### src/rtl/div8_seq_pkg.sv
// Shared types and constants for the div8_seq restoring divider.
// The optional divide-by-zero shortcut is selected by DIV8_SEQ_ZERO_DETECT_EN.
package div8_seq_pkg;

  localparam int WIDTH = 8;
  localparam logic [2:0] LAST_STEP = 3'd7;

  typedef enum logic [1:0] {
    IDLE,
    RUN,
    DONE
  } state_t;

endpackage

### src/rtl/div8_seq_if.sv
// Request/result bundle of div8_seq: the master issues divisions, the slave answers.
interface div8_seq_if;
  import div8_seq_pkg::*;

  logic             start;
  logic [WIDTH-1:0] dividend;
  logic [WIDTH-1:0] divisor;
  logic             busy;
  logic             done;
  logic [WIDTH-1:0] quotient;
  logic [WIDTH-1:0] remainder;
  logic             dz;

  modport master (
    output start, dividend, divisor,
    input  busy, done, quotient, remainder, dz
  );

  modport slave (
    input  start, dividend, divisor,
    output busy, done, quotient, remainder, dz
  );

endinterface

### src/rtl/div8_seq_sub8.sv
// 8-bit subtractor with borrow-in; co is the borrow out (1 when a < b + ci).
module sub8 (
  input  logic [7:0] a,
  input  logic [7:0] b,
  input  logic       ci,
  output logic [7:0] s,
  output logic       co
);

  assign {co, s} = {1'b0, a} - {1'b0, b} - {8'd0, ci};

endmodule

### src/rtl/div8_seq.sv
// Sequential 8-bit unsigned restoring divider, one quotient bit per clock.
// Define DIV8_SEQ_ZERO_DETECT_EN to short-cut division by zero and raise dz.
module div8_seq
  import div8_seq_pkg::*;
(
  input  logic           clk,
  input  logic           rst,
  div8_seq_if.slave      bus
);

  state_t           state;
  logic [WIDTH-1:0] q;
  logic [WIDTH-1:0] r;
  logic [WIDTH-1:0] d;
  logic [2:0]       cnt;
  logic             busy_r;
  logic             done_r;
  logic [WIDTH-1:0] quo_r;
  logic [WIDTH-1:0] rem_r;

  logic [WIDTH-1:0] t;
  logic [WIDTH-1:0] s;
  logic             co;
  logic             take;
  logic [WIDTH-1:0] r_next;
  logic [WIDTH-1:0] q_next;
  logic             accept;

  // The shifted-out r[7] is a ninth bit of the partial remainder, so the
  // trial always fits when it is set and the 8-bit wrapped difference is exact.
  assign t      = {r[WIDTH-2:0], q[WIDTH-1]};
  assign take   = r[WIDTH-1] | ~co;
  assign r_next = take ? s : t;
  assign q_next = {q[WIDTH-2:0], take};
  assign accept = bus.start && (state != RUN);

  sub8 u_sub8 (
    .a  (t),
    .b  (d),
    .ci (1'b0),
    .s  (s),
    .co (co)
  );

`ifdef DIV8_SEQ_ZERO_DETECT_EN
  logic dz_r;

  always_ff @(posedge clk or posedge rst) begin
    if (rst) begin
      dz_r <= 1'b0;
    end else if (accept) begin
      dz_r <= (bus.divisor == '0);
    end
  end

  assign bus.dz = dz_r;
`else
  assign bus.dz = 1'b0;
`endif

  always_ff @(posedge clk or posedge rst) begin
    if (rst) begin
      state  <= IDLE;
      q      <= '0;
      r      <= '0;
      d      <= '0;
      cnt    <= '0;
      busy_r <= 1'b0;
      done_r <= 1'b0;
      quo_r  <= '0;
      rem_r  <= '0;
    end else begin
      done_r <= 1'b0;
      if (state == RUN) begin
        r <= r_next;
        q <= q_next;
        if (cnt == LAST_STEP) begin
          state  <= DONE;
          busy_r <= 1'b0;
          done_r <= 1'b1;
          quo_r  <= q_next;
          rem_r  <= r_next;
        end else begin
          cnt <= cnt + 3'd1;
        end
      end else if (accept) begin
        q   <= bus.dividend;
        d   <= bus.divisor;
        r   <= '0;
        cnt <= '0;
`ifdef DIV8_SEQ_ZERO_DETECT_EN
        if (bus.divisor == '0) begin
          state  <= DONE;
          busy_r <= 1'b0;
          done_r <= 1'b1;
          quo_r  <= '1;
          rem_r  <= bus.dividend;
        end else begin
          state  <= RUN;
          busy_r <= 1'b1;
        end
`else
        state  <= RUN;
        busy_r <= 1'b1;
`endif
      end else begin
        state <= IDLE;
      end
    end
  end

  assign bus.busy      = busy_r;
  assign bus.done      = done_r;
  assign bus.quotient  = quo_r;
  assign bus.remainder = rem_r;

endmodule

### src/flat_wrapper.sv
// flat-port wrapper written by rule: the top's interface ports become plain ports
module div8_seq_flat import div8_seq_pkg::*;
  (clk, rst, bus_start, bus_dividend, bus_divisor, bus_busy, bus_done, bus_quotient, bus_remainder, bus_dz);
  div8_seq_if bus_i ();
  input  logic clk;
  input  logic rst;
  input wire logic [$bits(bus_i.start)-1:0] bus_start;
  input wire logic [$bits(bus_i.dividend)-1:0] bus_dividend;
  input wire logic [$bits(bus_i.divisor)-1:0] bus_divisor;
  output wire logic [$bits(bus_i.busy)-1:0] bus_busy;
  output wire logic [$bits(bus_i.done)-1:0] bus_done;
  output wire logic [$bits(bus_i.quotient)-1:0] bus_quotient;
  output wire logic [$bits(bus_i.remainder)-1:0] bus_remainder;
  output wire logic [$bits(bus_i.dz)-1:0] bus_dz;
  assign bus_i.start = bus_start;
  assign bus_i.dividend = bus_dividend;
  assign bus_i.divisor = bus_divisor;
  assign bus_busy = bus_i.busy;
  assign bus_done = bus_i.done;
  assign bus_quotient = bus_i.quotient;
  assign bus_remainder = bus_i.remainder;
  assign bus_dz = bus_i.dz;
  div8_seq u_core (.clk(clk), .rst(rst), .bus(bus_i));
endmodule
### config.mk
export PLATFORM = ihp-sg13g2
export DESIGN_NAME = div8_seq_flat
export DESIGN_NICKNAME = d
export VERILOG_FILES = /design/src/rtl/div8_seq_pkg.sv /design/src/rtl/div8_seq_if.sv /design/src/rtl/div8_seq_sub8.sv /design/src/rtl/div8_seq.sv /design/src/flat_wrapper.sv
export SDC_FILE = /design/constraint.sdc
export NUM_CORES = 1
export LEC_CHECK = 0
export BUFFER_PORTS_ARGS = -buffer_cell sg13g2_buf_4
export CAP_MARGIN = 25
export CORE_ASPECT_RATIO = 0.9
export CORE_MARGIN = 20
export CORE_UTILIZATION = 50
export CTS_CLUSTER_SIZE = 7
export DETAILED_ROUTE_END_ITERATION = 7
export PLACE_DENSITY_LB_ADDON = 0.25
export SETUP_SLACK_MARGIN = 0.5
export SLEW_MARGIN = 25
export SYNTH_ARGS = -nofsm -noshare
export SYNTH_HDL_FRONTEND = slang
export SYNTH_HIERARCHICAL = 1
export SYNTH_SLANG_ARGS = --single-unit
export TNS_END_PERCENT = 50
### constraint.sdc
create_clock -name clk -period 1.5 [get_ports clk]
set_clock_uncertainty 0.15 [all_clocks]
set_input_delay 0.225 -clock clk [delete_from_list [all_inputs] [get_ports clk]]
set_output_delay 0.225 -clock clk [all_outputs]
set_load 0.01 [all_outputs]
==> key figures, run 1 <==
GRT
  – GR Util All Layers: 6.09%
  – Vias in the first global route: 1951
  – Grt ovf: 0
  – Global-route wire length before repair: 12300 um
  – Largest net degree at the start of global routing: 9
  – Antenna violations before repair: 0

Cells and area
  – Ratio of cells with drive above 1 in the final layout: roughly a third
  – Synth-to-layout area growth: 28.5%
  – Non-filler cells, final: ~320
  – Fill cells: 381
  – # nets final: 337
  – Finished Cell Area: between 5000 and 6000 um^2
  – Antenna cells: 0

Routing
  – Routed len/inst: 23.6 um
  – Metal3 Wirelength: about 3300 um
  – DRT Pass-1 Iters: 4
  – Metal4 WL post-DR: ~35 um
  – Initial DRC Count: 48
  – DRT antenna net count: 0
  – WL final: 7610 um
  – Metal2 WL: approximately 4300 um
  – Drt drc: 0
  – Via density: about 5.5
  – Vias: 1773

Die
  – Total core area: 8260 um^2
  – Initial core utilization: 54.0%
  – Die Ht: 130 um
  – Die area: between 15000 and 20000 um^2
  – FP Rows: 22
  – Boundary pin count: 38
  – Die Wd: 140 um
  – Tap cell count: 0

Setup path
  – CP Launch Type: flip-flop
  – Crit end category: flip-flop
  – Worst Path Max Fanout: 5
  – Type of the worst setup path: reg -> reg
  – Crit path DAT: 1.59 ns
  – CP Data Required Time: 1.46 ns

Worst hold path
  – Hold WC Path Type: in -> reg

STA
  – Clock period minus worst slack: 1.63 ns
  – Final setup violation count: 17
  – Max Fclk: 0.612 GHz
  – Setup TNS: -1.79 ns
  – Final hold violations: 0
  – Final WS setup: -0.133 ns
  – Final Cycle Share: 109%
  – Setup repair after global routing missed its margin: true
  – Slew margin rel.: 90.4%
  – Pins over their fanout limit: 0
  – Slew Limit Fails: 0
  – Actual slew at the worst max-slew pin: 0.240 ns

CTS
  – CTS clock-pin slew for the worst setup and hold paths: 0.05 ns
  – Hold-fix buffers, CTS: 0
  – CTS root buffer: buf_4
  – TritonCTS buffer count: 9
  – CTS max path bufs: 2
  – H-tree depth: 3
  – CTS sink count: 47
  – CTS tree: done
  – Skew-Pair Late Insertion Delay: around 0.23 ns

Yosys
  – Cell variety after synth: 31
  – Most area-consuming cells after synthesis: dfrbpq_1, mux2_1, mux2_2, o21ai_1, xnor2_1
  – Cells after Synth: approximately 230
  – Register area share after synthesis: 51.6%
  – Synth top area share: 51.6%
  – Synth warn: 5
  – Cell type with the largest total area after synthesis: dfrbpq_1
  – Yosys reg bits: 47
  – Post-synth top cells: dfrbpq_1, mux2_1, o21ai_1, a21oi_1, nand2_1
  – Avg Cell Area, Syn: 19.8 um^2
  – Prevailing post-synth register cell: dfrbpq_1
  – Count leader, synth: dfrbpq_1
  – Cell Area, Synth: 4460 um^2

Run status
  – Status: finished with violations
  – Failing checks: negative setup slack

Placement
  – DP Area: 5180 um^2
  – Cell total after placement: approximately 290
  – Port-buffer cells: 36
  – Final Wtd Congestion: 0.474
  – Place WS: -0.145 ns
  – HPWL Detailed: 5660 um

Power
  – Leakage: 204 nW
  – VDD IR-drop max: 9.44 mV
  – Power per standard cell area: around 1100 nW/um^2

Job
  – Max-cap violations: 0
==> worst paths after layout <==
path	start	end	slack, ns	cells past startpoint
min reg2reg	u_core/q[2]$_DFFE_PP0P_	u_core/q[3]$_DFFE_PP0P_	0.15	2
min	bus_divisor[1]	u_core/d[1]$_DFFE_PP0P_	0.03	2
min in group asynchronous	rst	u_core/d[7]$_DFFE_PP0P_	0.12	2
max in group asynchronous	rst	u_core/r[1]$_DFFE_PP0P_	0.77	3
max	u_core/r[0]$_DFFE_PP0P_	u_core/bus.remainder[6]$_DFFE_PP0P_	-0.13	11
max reg2reg	u_core/r[0]$_DFFE_PP0P_	u_core/bus.remainder[6]$_DFFE_PP0P_	-0.13	11
==> state kept, by name (all words and copies together), names as in the netlist <==
name / count
u_core/state: 2
u_core/cnt: 3
u_core/bus.remainder: 8
u_core/bus.busy: 1
u_core/r: 8
u_core/q: 8
u_core/bus.quotient: 8
u_core/d: 8
u_core/bus.done: 1
==> layout by cell type, fill, tap and decap left out, types with 10 or more instances in the layout <==
cell      synthesis  final
buf_8             1     11
o21ai_1          15     15
buf_4             2     47
buf_1             1     43
a21oi_1          13     11
nor2b_1          12     10
dfrbpq_1         47     38
mux2_1           33     33
==> layer usage <==
metal   global-route usage (%)  up-vias  share of wire [%]
Metal5                       0        -                  0
Metal4                       0        0               0.46
Metal3                    9.55       15                 43
Metal2                    15.7      757                 57
Metal1                       -     1001                  -
==> what timing repair did <==
action | in CTS | in global routing
endpoints found under the setup margin | 42 | 44
gates cloned | 0 | 0
resized for setup | 27 | 19
setup buffers | 7 | 7
pin swaps | 9 | 9
==> area by class of cell <==
type                            instances  area (um^2)  share of cell area, %
Tie cell                                4         29.0                  0.507
Timing Repair Buffer                   90         1150                   20.1
Sequential cell                        47         2320                   40.5
Clock inverter                          1         5.44                 0.0950
Inverter                                6         34.5                  0.602
Clock buffer                           15          174                   3.04
Multi-Input combinational cell        160         2020                   35.2
==> worst max-delay path, cell delays in order (launching register included) <==
cell and delay, ns:
dfrbpq_2 0.19, nor2b_2 0.09, nor4_2 0.14, a21o_2 0.12, a22oi_1 0.09, nor2_2 0.06, nand2_1 0.06, a22oi_1 0.12
nand2b_2 0.11, buf_8 0.10, mux2_1 0.13, mux2_2 0.14
==> where the power goes <==
part	internal (mW)	switching, mW
Combinational	1.84	1.16
Sequential	2.53	0.251
Clock	0.267	0.277
Total	4.64	1.69
==> through the flow <==
stage | power [mW] | util, % | hold slack [ns]
after global placement | 5.27 | 62.6 | 0.138
after floorplan | 4.62 | - | 0.123
after CTS | 6.13 | 67.3 | 0.0152
after detailed placement | 5.33 | 62.6 | 0.138
final | 6.33 | 69.3 | 0.0292
after global routing | 6.70 | 69.3 | 0.00631
==> cells by family after synthesis <==
family | after synthesis | synth area share (%)
and+or+nand+nor | 68 | 13.8
DFF | 47 | 51.6
muxes | 42 | 17.5
AOI/OAI and AO/OA | 35 | 7.69
buffers and inverters | 17 | 4.31
xor gates and xnor gates | 15 | 4.88
other | 1 | 0.163
(Power assumes the default switching activity.)
==> run 2, diff against run 1 <==
CORE_ASPECT_RATIO = 1.1   (was 0.9)
==> key figures, run 2 (synthesis results as in run 1) <==
Placement
  – Port-buffer cells: 36 (unchanged)
  – Cell total after placement: 297 (+1.4%)
  – HPWL Detailed: 5550 um (-2.0%)
  – Final Wtd Congestion: 0.488 (+2.8%)

STA
  – Final hold violations: 0 (unchanged)
  – Clock period minus worst slack: 1.64 ns (+0.00246 ns)
  – Setup repair after global routing missed its margin: true
  – Final WS setup: -0.136 ns (-0.00246 ns)
  – Max Fclk: 0.611 GHz (-0.15%)
  – Setup TNS: -1.78 ns (+0.0133 ns)
  – Final Cycle Share: 109% (+0.16 points)
  – Final setup violation count: 17 (unchanged)
  – Actual slew at the worst max-slew pin: 0.221 ns (-0.0183 ns)
  – Pins over their fanout limit: 0 (unchanged)
  – Slew margin rel.: 91.2% (+0.73 points)
  – Slew Limit Fails: 0 (unchanged)

Cells and area
  – Antenna cells: 0 (unchanged)
  – Commonest non-fill, non-tap cell in the layout: buf_1
  – Ratio of cells with drive above 1 in the final layout: 28.8% (-3.1 points)
  – Synth-to-layout area growth: 30.2%
  – Most frequent cells in the layout: buf_1, buf_4, dfrbpq_1
  – Multi-input logic area: 1990 um^2 (-1.4%)
  – Fill cells: 411 (+7.9%)
  – Non-filler cells, final: 340 (+5.3%)
  – FF/Latch Area: 2320 um^2 (about the same)
  – # nets final: 355 (+5.3%)

Routing
  – WL final: 8070 um (+5.9%)
  – Via density: 5.51 (+0.41%)
  – DRT antenna net count: 0 (unchanged)
  – Routed len/inst: 23.7 um (+0.64%)
  – Metal4 WL post-DR: 273 um (+680%)
  – Drt drc: 0 (unchanged)
  – DRT Pass-1 Iters: 4 (unchanged)
  – Initial DRC Count: 154 (+220%)
  – Metal3 Wirelength: 3260 um (about the same)
  – Metal2 WL: 4540 um (+4.9%)
  – Vias: 1874 (+5.7%)

Run status
  – Failing checks: negative setup slack
  – Status: finished with violations

GRT
  – Global-route wire length before repair: 12200 um (-0.23%)
  – Largest net degree at the start of global routing: 9 (unchanged)
  – Global-route track usage on Metal4: 0.368% (+0.37 points)
  – GR Util All Layers: 6.24% (+0.15 points)
  – Antenna violations before repair: 0 (unchanged)
  – Most Used Layer, Global Route: Metal2
  – Grt ovf: 0 (unchanged)
  – Vias in the first global route: 1916 (-1.8%)
  – Metal2 usage: 16.1% (+0.38 points)
  – GRT Metal3 Usage: 9.48% (-0.077 points)

Setup path
  – Critical Path Sink: u_core/bus.remainder[6]$_DFFE_PP0P_
  – Crit end category: flip-flop
  – CP Launch Type: flip-flop
  – CP Data Required Time: 1.47 ns (about the same)
  – CP Launch Point: u_core/r[0]$_DFFE_PP0P_
  – Type of the worst setup path: reg -> reg
  – Reg2Reg Depth: 11 (unchanged)
  – Critical R2R Launch: u_core/r[0]$_DFFE_PP0P_
  – Worst Path Max Fanout: 7 (+2)
  – FF-to-FF setup slack: -0.14 ns (about the same)
  – Reg2reg end: u_core/bus.remainder[6]$_DFFE_PP0P_
  – Crit path DAT: 1.60 ns (about the same)

Die
  – Die Wd: 130 um (-6.8%)
  – FP Rows: 25 (+14%)
  – Tap cell count: 0 (unchanged)
  – Boundary pin count: 38 (unchanged)
  – Initial core utilization: 52.6% (-1.4 points)
  – Total core area: 8480 um^2 (+2.7%)
  – Die Ht: 139 um (+7.3%)
  – Die area: 18100 um^2 (about the same)

CTS
  – CTS max path bufs: 2 (unchanged)
  – CTS root buffer: buf_4
  – H-tree depth: 3 (unchanged)
  – CTS sink count: 47 (unchanged)
  – Skew-Pair Late Insertion Delay: 0.23 ns (about the same)
  – TritonCTS buffer count: 9 (unchanged)
  – CTS tree: done
  – CTS clock-pin slew for the worst setup and hold paths: 0.05 ns (about the same)

Power
  – Power per standard cell area: 1080 nW/um^2 (-2.2%)
  – Tot Pwr: 6.26 mW (-1.0%)
  – Leakage: 212 nW (+3.7%)
  – VDD IR-drop max: 9.54 mV (+1.0%)

Worst hold path
  – Hold WC Path Type: in -> reg

Job
  – Max-cap violations: 0 (unchanged)
[run 2: cell type report]
cell class | count | area share (%)
tie | 4 | 0.500
clock inverter | 1 | 0.0938
multi-input combinational | 160 | 34.2
timing repair buffer | 108 | 21.8
sequential | 47 | 39.9
clock buffer | 14 | 2.88
inverter | 6 | 0.594
[run 2: how the worst min path moves through the flow]
stage	start	endpoint	slack (ns)	depth (start not counted)
floorplan	u_core/q[1]$_DFFE_PP0P_	u_core/q[2]$_DFFE_PP0P_	0.12	2
global placement	u_core/q[5]$_DFFE_PP0P_	u_core/q[6]$_DFFE_PP0P_	0.13	2
detailed placement	u_core/q[5]$_DFFE_PP0P_	u_core/q[6]$_DFFE_PP0P_	0.14	2
CTS	bus_divisor[0]	u_core/d[0]$_DFFE_PP0P_	0.01	2
global route	bus_divisor[2]	u_core/d[2]$_DFFE_PP0P_	0.004	2
finish	bus_divisor[2]	u_core/d[2]$_DFFE_PP0P_	0.03	2
[run 2: what timing repair did]
action / 4_1_cts / 5_1_grt
hold buffers: 0 / 2
cloned: 0 / 0
pin swaps: 11 / 7
gates resized for setup: 19 / 20
setup buffers: 20 / 6
endpoints found under the hold margin: 0 / 2
setup endpoints to repair: 41 / 41
[run 2: metal layers]
layer	share of wire [%]	vias up
Metal1	-	1029
Metal2	56	803
Metal3	40	42
Metal4	3.4	0
Metal5	0	-
[run 2: per-stage QoR]
step           cell area [um^2]  hold WS, ns  setup slack, ns  util [%]
2_1_floorplan              4500        0.123          -0.0403         -
3_3_place_gp               5200        0.132           -0.104      61.3
3_5_place_dp               5200        0.143           -0.139      61.3
4_1_cts                    5600       0.0103           -0.116      66.0
5_1_grt                    5800      0.00414           -0.242      68.4
6_report                   5800       0.0297           -0.136      68.4
[run 2: power breakdown]
group	internal (mW)	switching (mW)
clock	0.260	0.283
sequential	2.53	0.255
combinational	1.77	1.16
total	4.57	1.70
[run 2: critical path: stages, from the launching register on]
cell and delay (ns):
dfrbpq_2 0.20, nand2b_1 0.09, nand3_1 0.08, a21o_2 0.16, nand3_1 0.04, nand3_1 0.12
a21oi_2 0.09, a22oi_1 0.08, nand2b_1 0.09, buf_8 0.10, mux2_1 0.17, mux2_2 0.13
==> run 3, diff against run 2 <==
CTS_BUF_LIST = sg13g2_buf_4   (was unset)
==> key figures, run 3 (synthesis results as in run 1) <==
STA
  – Actual slew at the worst max-slew pin: 0.211 ns (-0.0107 ns)
  – Final hold violations: 0 (unchanged)
  – Pins over their fanout limit: 0 (unchanged)
  – Final setup violation count: 17 (unchanged)
  – Clock period minus worst slack: 1.64 ns (+0.00587 ns)
  – Setup TNS: -1.90 ns (-0.118 ns)
  – Max Fclk: 0.609 GHz (-0.36%)
  – Final Cycle Share: 109% (+0.39 points)
  – Setup repair after global routing missed its margin: true
  – Slew margin rel.: 91.6% (+0.43 points)
  – Final WS setup: -0.142 ns (-0.00587 ns)
  – Slew Limit Fails: 0 (unchanged)

Die
  – FP Rows: 25 (unchanged)
  – Initial core utilization: 52.6% (unchanged)
  – Total core area: 8480 um^2 (unchanged)
  – Tap cell count: 0 (unchanged)
  – Die area: 18100 um^2 (unchanged)
  – Boundary pin count: 38 (unchanged)
  – Die Ht: 139 um (unchanged)
  – Die Wd: 130 um (unchanged)

Run status
  – Status: finished with violations
  – Failing checks: negative setup slack

Routing
  – Drt drc: 0 (unchanged)
  – DRT antenna net count: 0 (unchanged)
  – Via density: 5.50 (-0.13%)
  – Routed len/inst: 23.4 um (-1.2%)
  – Metal4 WL post-DR: 269 um (-1.5%)
  – WL final: 8090 um (+0.26%)
  – Initial DRC Count: 129 (-16%)
  – Vias: 1899 (+1.3%)
  – Metal2 WL: 4540 um (+0.11%)
  – DRT Pass-1 Iters: 4 (unchanged)
  – Metal3 Wirelength: 3270 um (+0.55%)

CTS
  – H-tree depth: 3 (unchanged)
  – TritonCTS buffer count: 9 (unchanged)
  – CTS sink count: 47 (unchanged)
  – Skew-Pair Late Insertion Delay: 0.24 ns (about the same)
  – CTS tree: done
  – CTS clock-pin slew for the worst setup and hold paths: 0.05 ns (about the same)
  – CTS root buffer: buf_4
  – CTS max path bufs: 2 (unchanged)

Cells and area
  – Fill cells: 412 (+0.24%)
  – Most frequent cells in the layout: buf_1, buf_4, dfrbpq_1
  – # nets final: 360 (+1.4%)
  – Synth-to-layout area growth: 30.7%
  – Antenna cells: 0 (unchanged)
  – Ratio of cells with drive above 1 in the final layout: 28.1% (-0.71 points)
  – Commonest non-fill, non-tap cell in the layout: buf_1
  – End-of-flow core utilization: 68.7% (+0.28 points)

Power
  – Leakage: 209 nW (-1.2%)
  – Tot Pwr: 6.26 mW (about the same)
  – VDD IR-drop max: 9.27 mV (-2.8%)
  – Power per standard cell area: 1070 nW/um^2 (-0.48%)

Setup path
  – CP Launch Type: flip-flop
  – WP buf/inv: 1 (unchanged)
  – CP cell instances: nor2b_2, nor4_2, a21o_2, a22oi_1, nor2_2, nand2_1, a22oi_1, nand2b_1, buf_8, mux2_1, mux2_2
  – CP Data Required Time: 1.47 ns (about the same)
  – Type of the worst setup path: reg -> reg
  – Worst path top cell family by delay: simple AND/OR/NAND/NOR gates
  – Crit path max-delay cell type: dfrbpq_2
  – Crit-path most repeated cell: a22oi_1
  – Crit end category: flip-flop
  – Critical R2R Launch: u_core/q[7]$_DFFE_PP0P_
  – Worst Path Max Fanout: 7 (unchanged)
  – Slowest Stage Delay on Critical Path: 0.19 ns (about the same)
  – CP Launch Point: u_core/q[7]$_DFFE_PP0P_
  – Crit path DAT: 1.61 ns (about the same)

GRT
  – Largest net degree at the start of global routing: 9 (unchanged)
  – Grt ovf: 0 (unchanged)
  – Vias in the first global route: 1927 (+0.57%)
  – Antenna violations before repair: 0 (unchanged)
  – Global-route wire length before repair: 12200 um (-0.12%)
  – GR Util All Layers: 6.23% (about the same)

Placement
  – Final Wtd Congestion: 0.488 (unchanged)
  – Port-buffer cells: 36 (unchanged)
  – HPWL Detailed: 5550 um (unchanged)

Worst hold path
  – Hold WC Path Type: in -> reg
  – Worst hold start: bus_divisor[2]

Job
  – Max-cap violations: 0 (unchanged)
[run 3: changes by cell type in the layout (fill, tap and decap cells not counted)]
cell / before / now
inv_1: 6 / 11
buf_1: 55 / 56
buf_2: 9 / 8
nand2b_1: 7 / 8
nand2b_2: 1 / 0
nor2_1: 6 / 5
nor2_2: 3 / 4
[run 3: layout make-up]
type / count / area, um^2 / area share [%]
Multi-Input combinational cell: 160 / 1980 / 34.1
Clock buffer: 9 / 131 / 2.24
Inverter: 6 / 34.5 / 0.592
Tie cell: 4 / 29.0 / 0.498
Sequential cell: 47 / 2320 / 39.8
Timing Repair Buffer: 113 / 1300 / 22.3
Clock inverter: 6 / 32.7 / 0.561
[run 3: routing by layer]
metal / GRT usage (%) / share of wire (%)
Metal5: 0 / 0.025
Metal4: 0.420 / 3.3
Metal3: 9.48 / 40
Metal2: 16.0 / 56
[run 3: power by group]
| part | internal, mW | switching [mW] |
|---|---|---|
| registers | 2.53 | 0.254 |
| logic | 1.79 | 1.16 |
| clock network | 0.233 | 0.288 |
[run 3: worst reg2reg max path: stages (launching register included)]
cell and delay (ns):
dfrbpq_2 0.19, nor2b_2 0.08, nor4_2 0.15, a21o_2 0.12
a22oi_1 0.09, nor2_2 0.08, nand2_1 0.06, a22oi_1 0.10
nand2b_1 0.12, buf_8 0.12, mux2_1 0.13, mux2_2 0.13
[run 3: final timing paths]
path | slack, ns | to | cells past startpoint
min in group asynchronous | 0.12 | u_core/q[6]$_DFFE_PP0P_ | 2
min | 0.03 | u_core/d[2]$_DFFE_PP0P_ | 2
max reg2reg | -0.14 | u_core/bus.remainder[6]$_DFFE_PP0P_ | 11
max | -0.14 | u_core/bus.remainder[6]$_DFFE_PP0P_ | 11
min reg2reg | 0.16 | u_core/q[6]$_DFFE_PP0P_ | 2
max in group asynchronous | 0.72 | u_core/bus.remainder[1]$_DFFE_PP0P_ | 4
[run 3: timing repair]
item / CTS / global route
endpoints found under the setup margin: 41 / 42
setup buffers: 25 / 6
pin swaps: 10 / 6
hold buffers: 0 / 2
endpoints found under the hold margin: 0 / 2
resized for setup: 20 / 18
[run 3: stage by stage]
| stage | area, um^2 | worst slack [ns] | std cells | hold WS (ns) |
|---|---|---|---|---|
| floorplan | 4500 | -0.0403 | 228 | 0.123 |
| global placement | 5200 | -0.104 | 297 | 0.132 |
| detailed placement | 5200 | -0.139 | 297 | 0.143 |
| CTS | 5630 | -0.116 | 337 | 0.00844 |
| global route | 5830 | -0.227 | 345 | 0.00456 |
| finish | 5830 | -0.142 | 345 | 0.0290 |
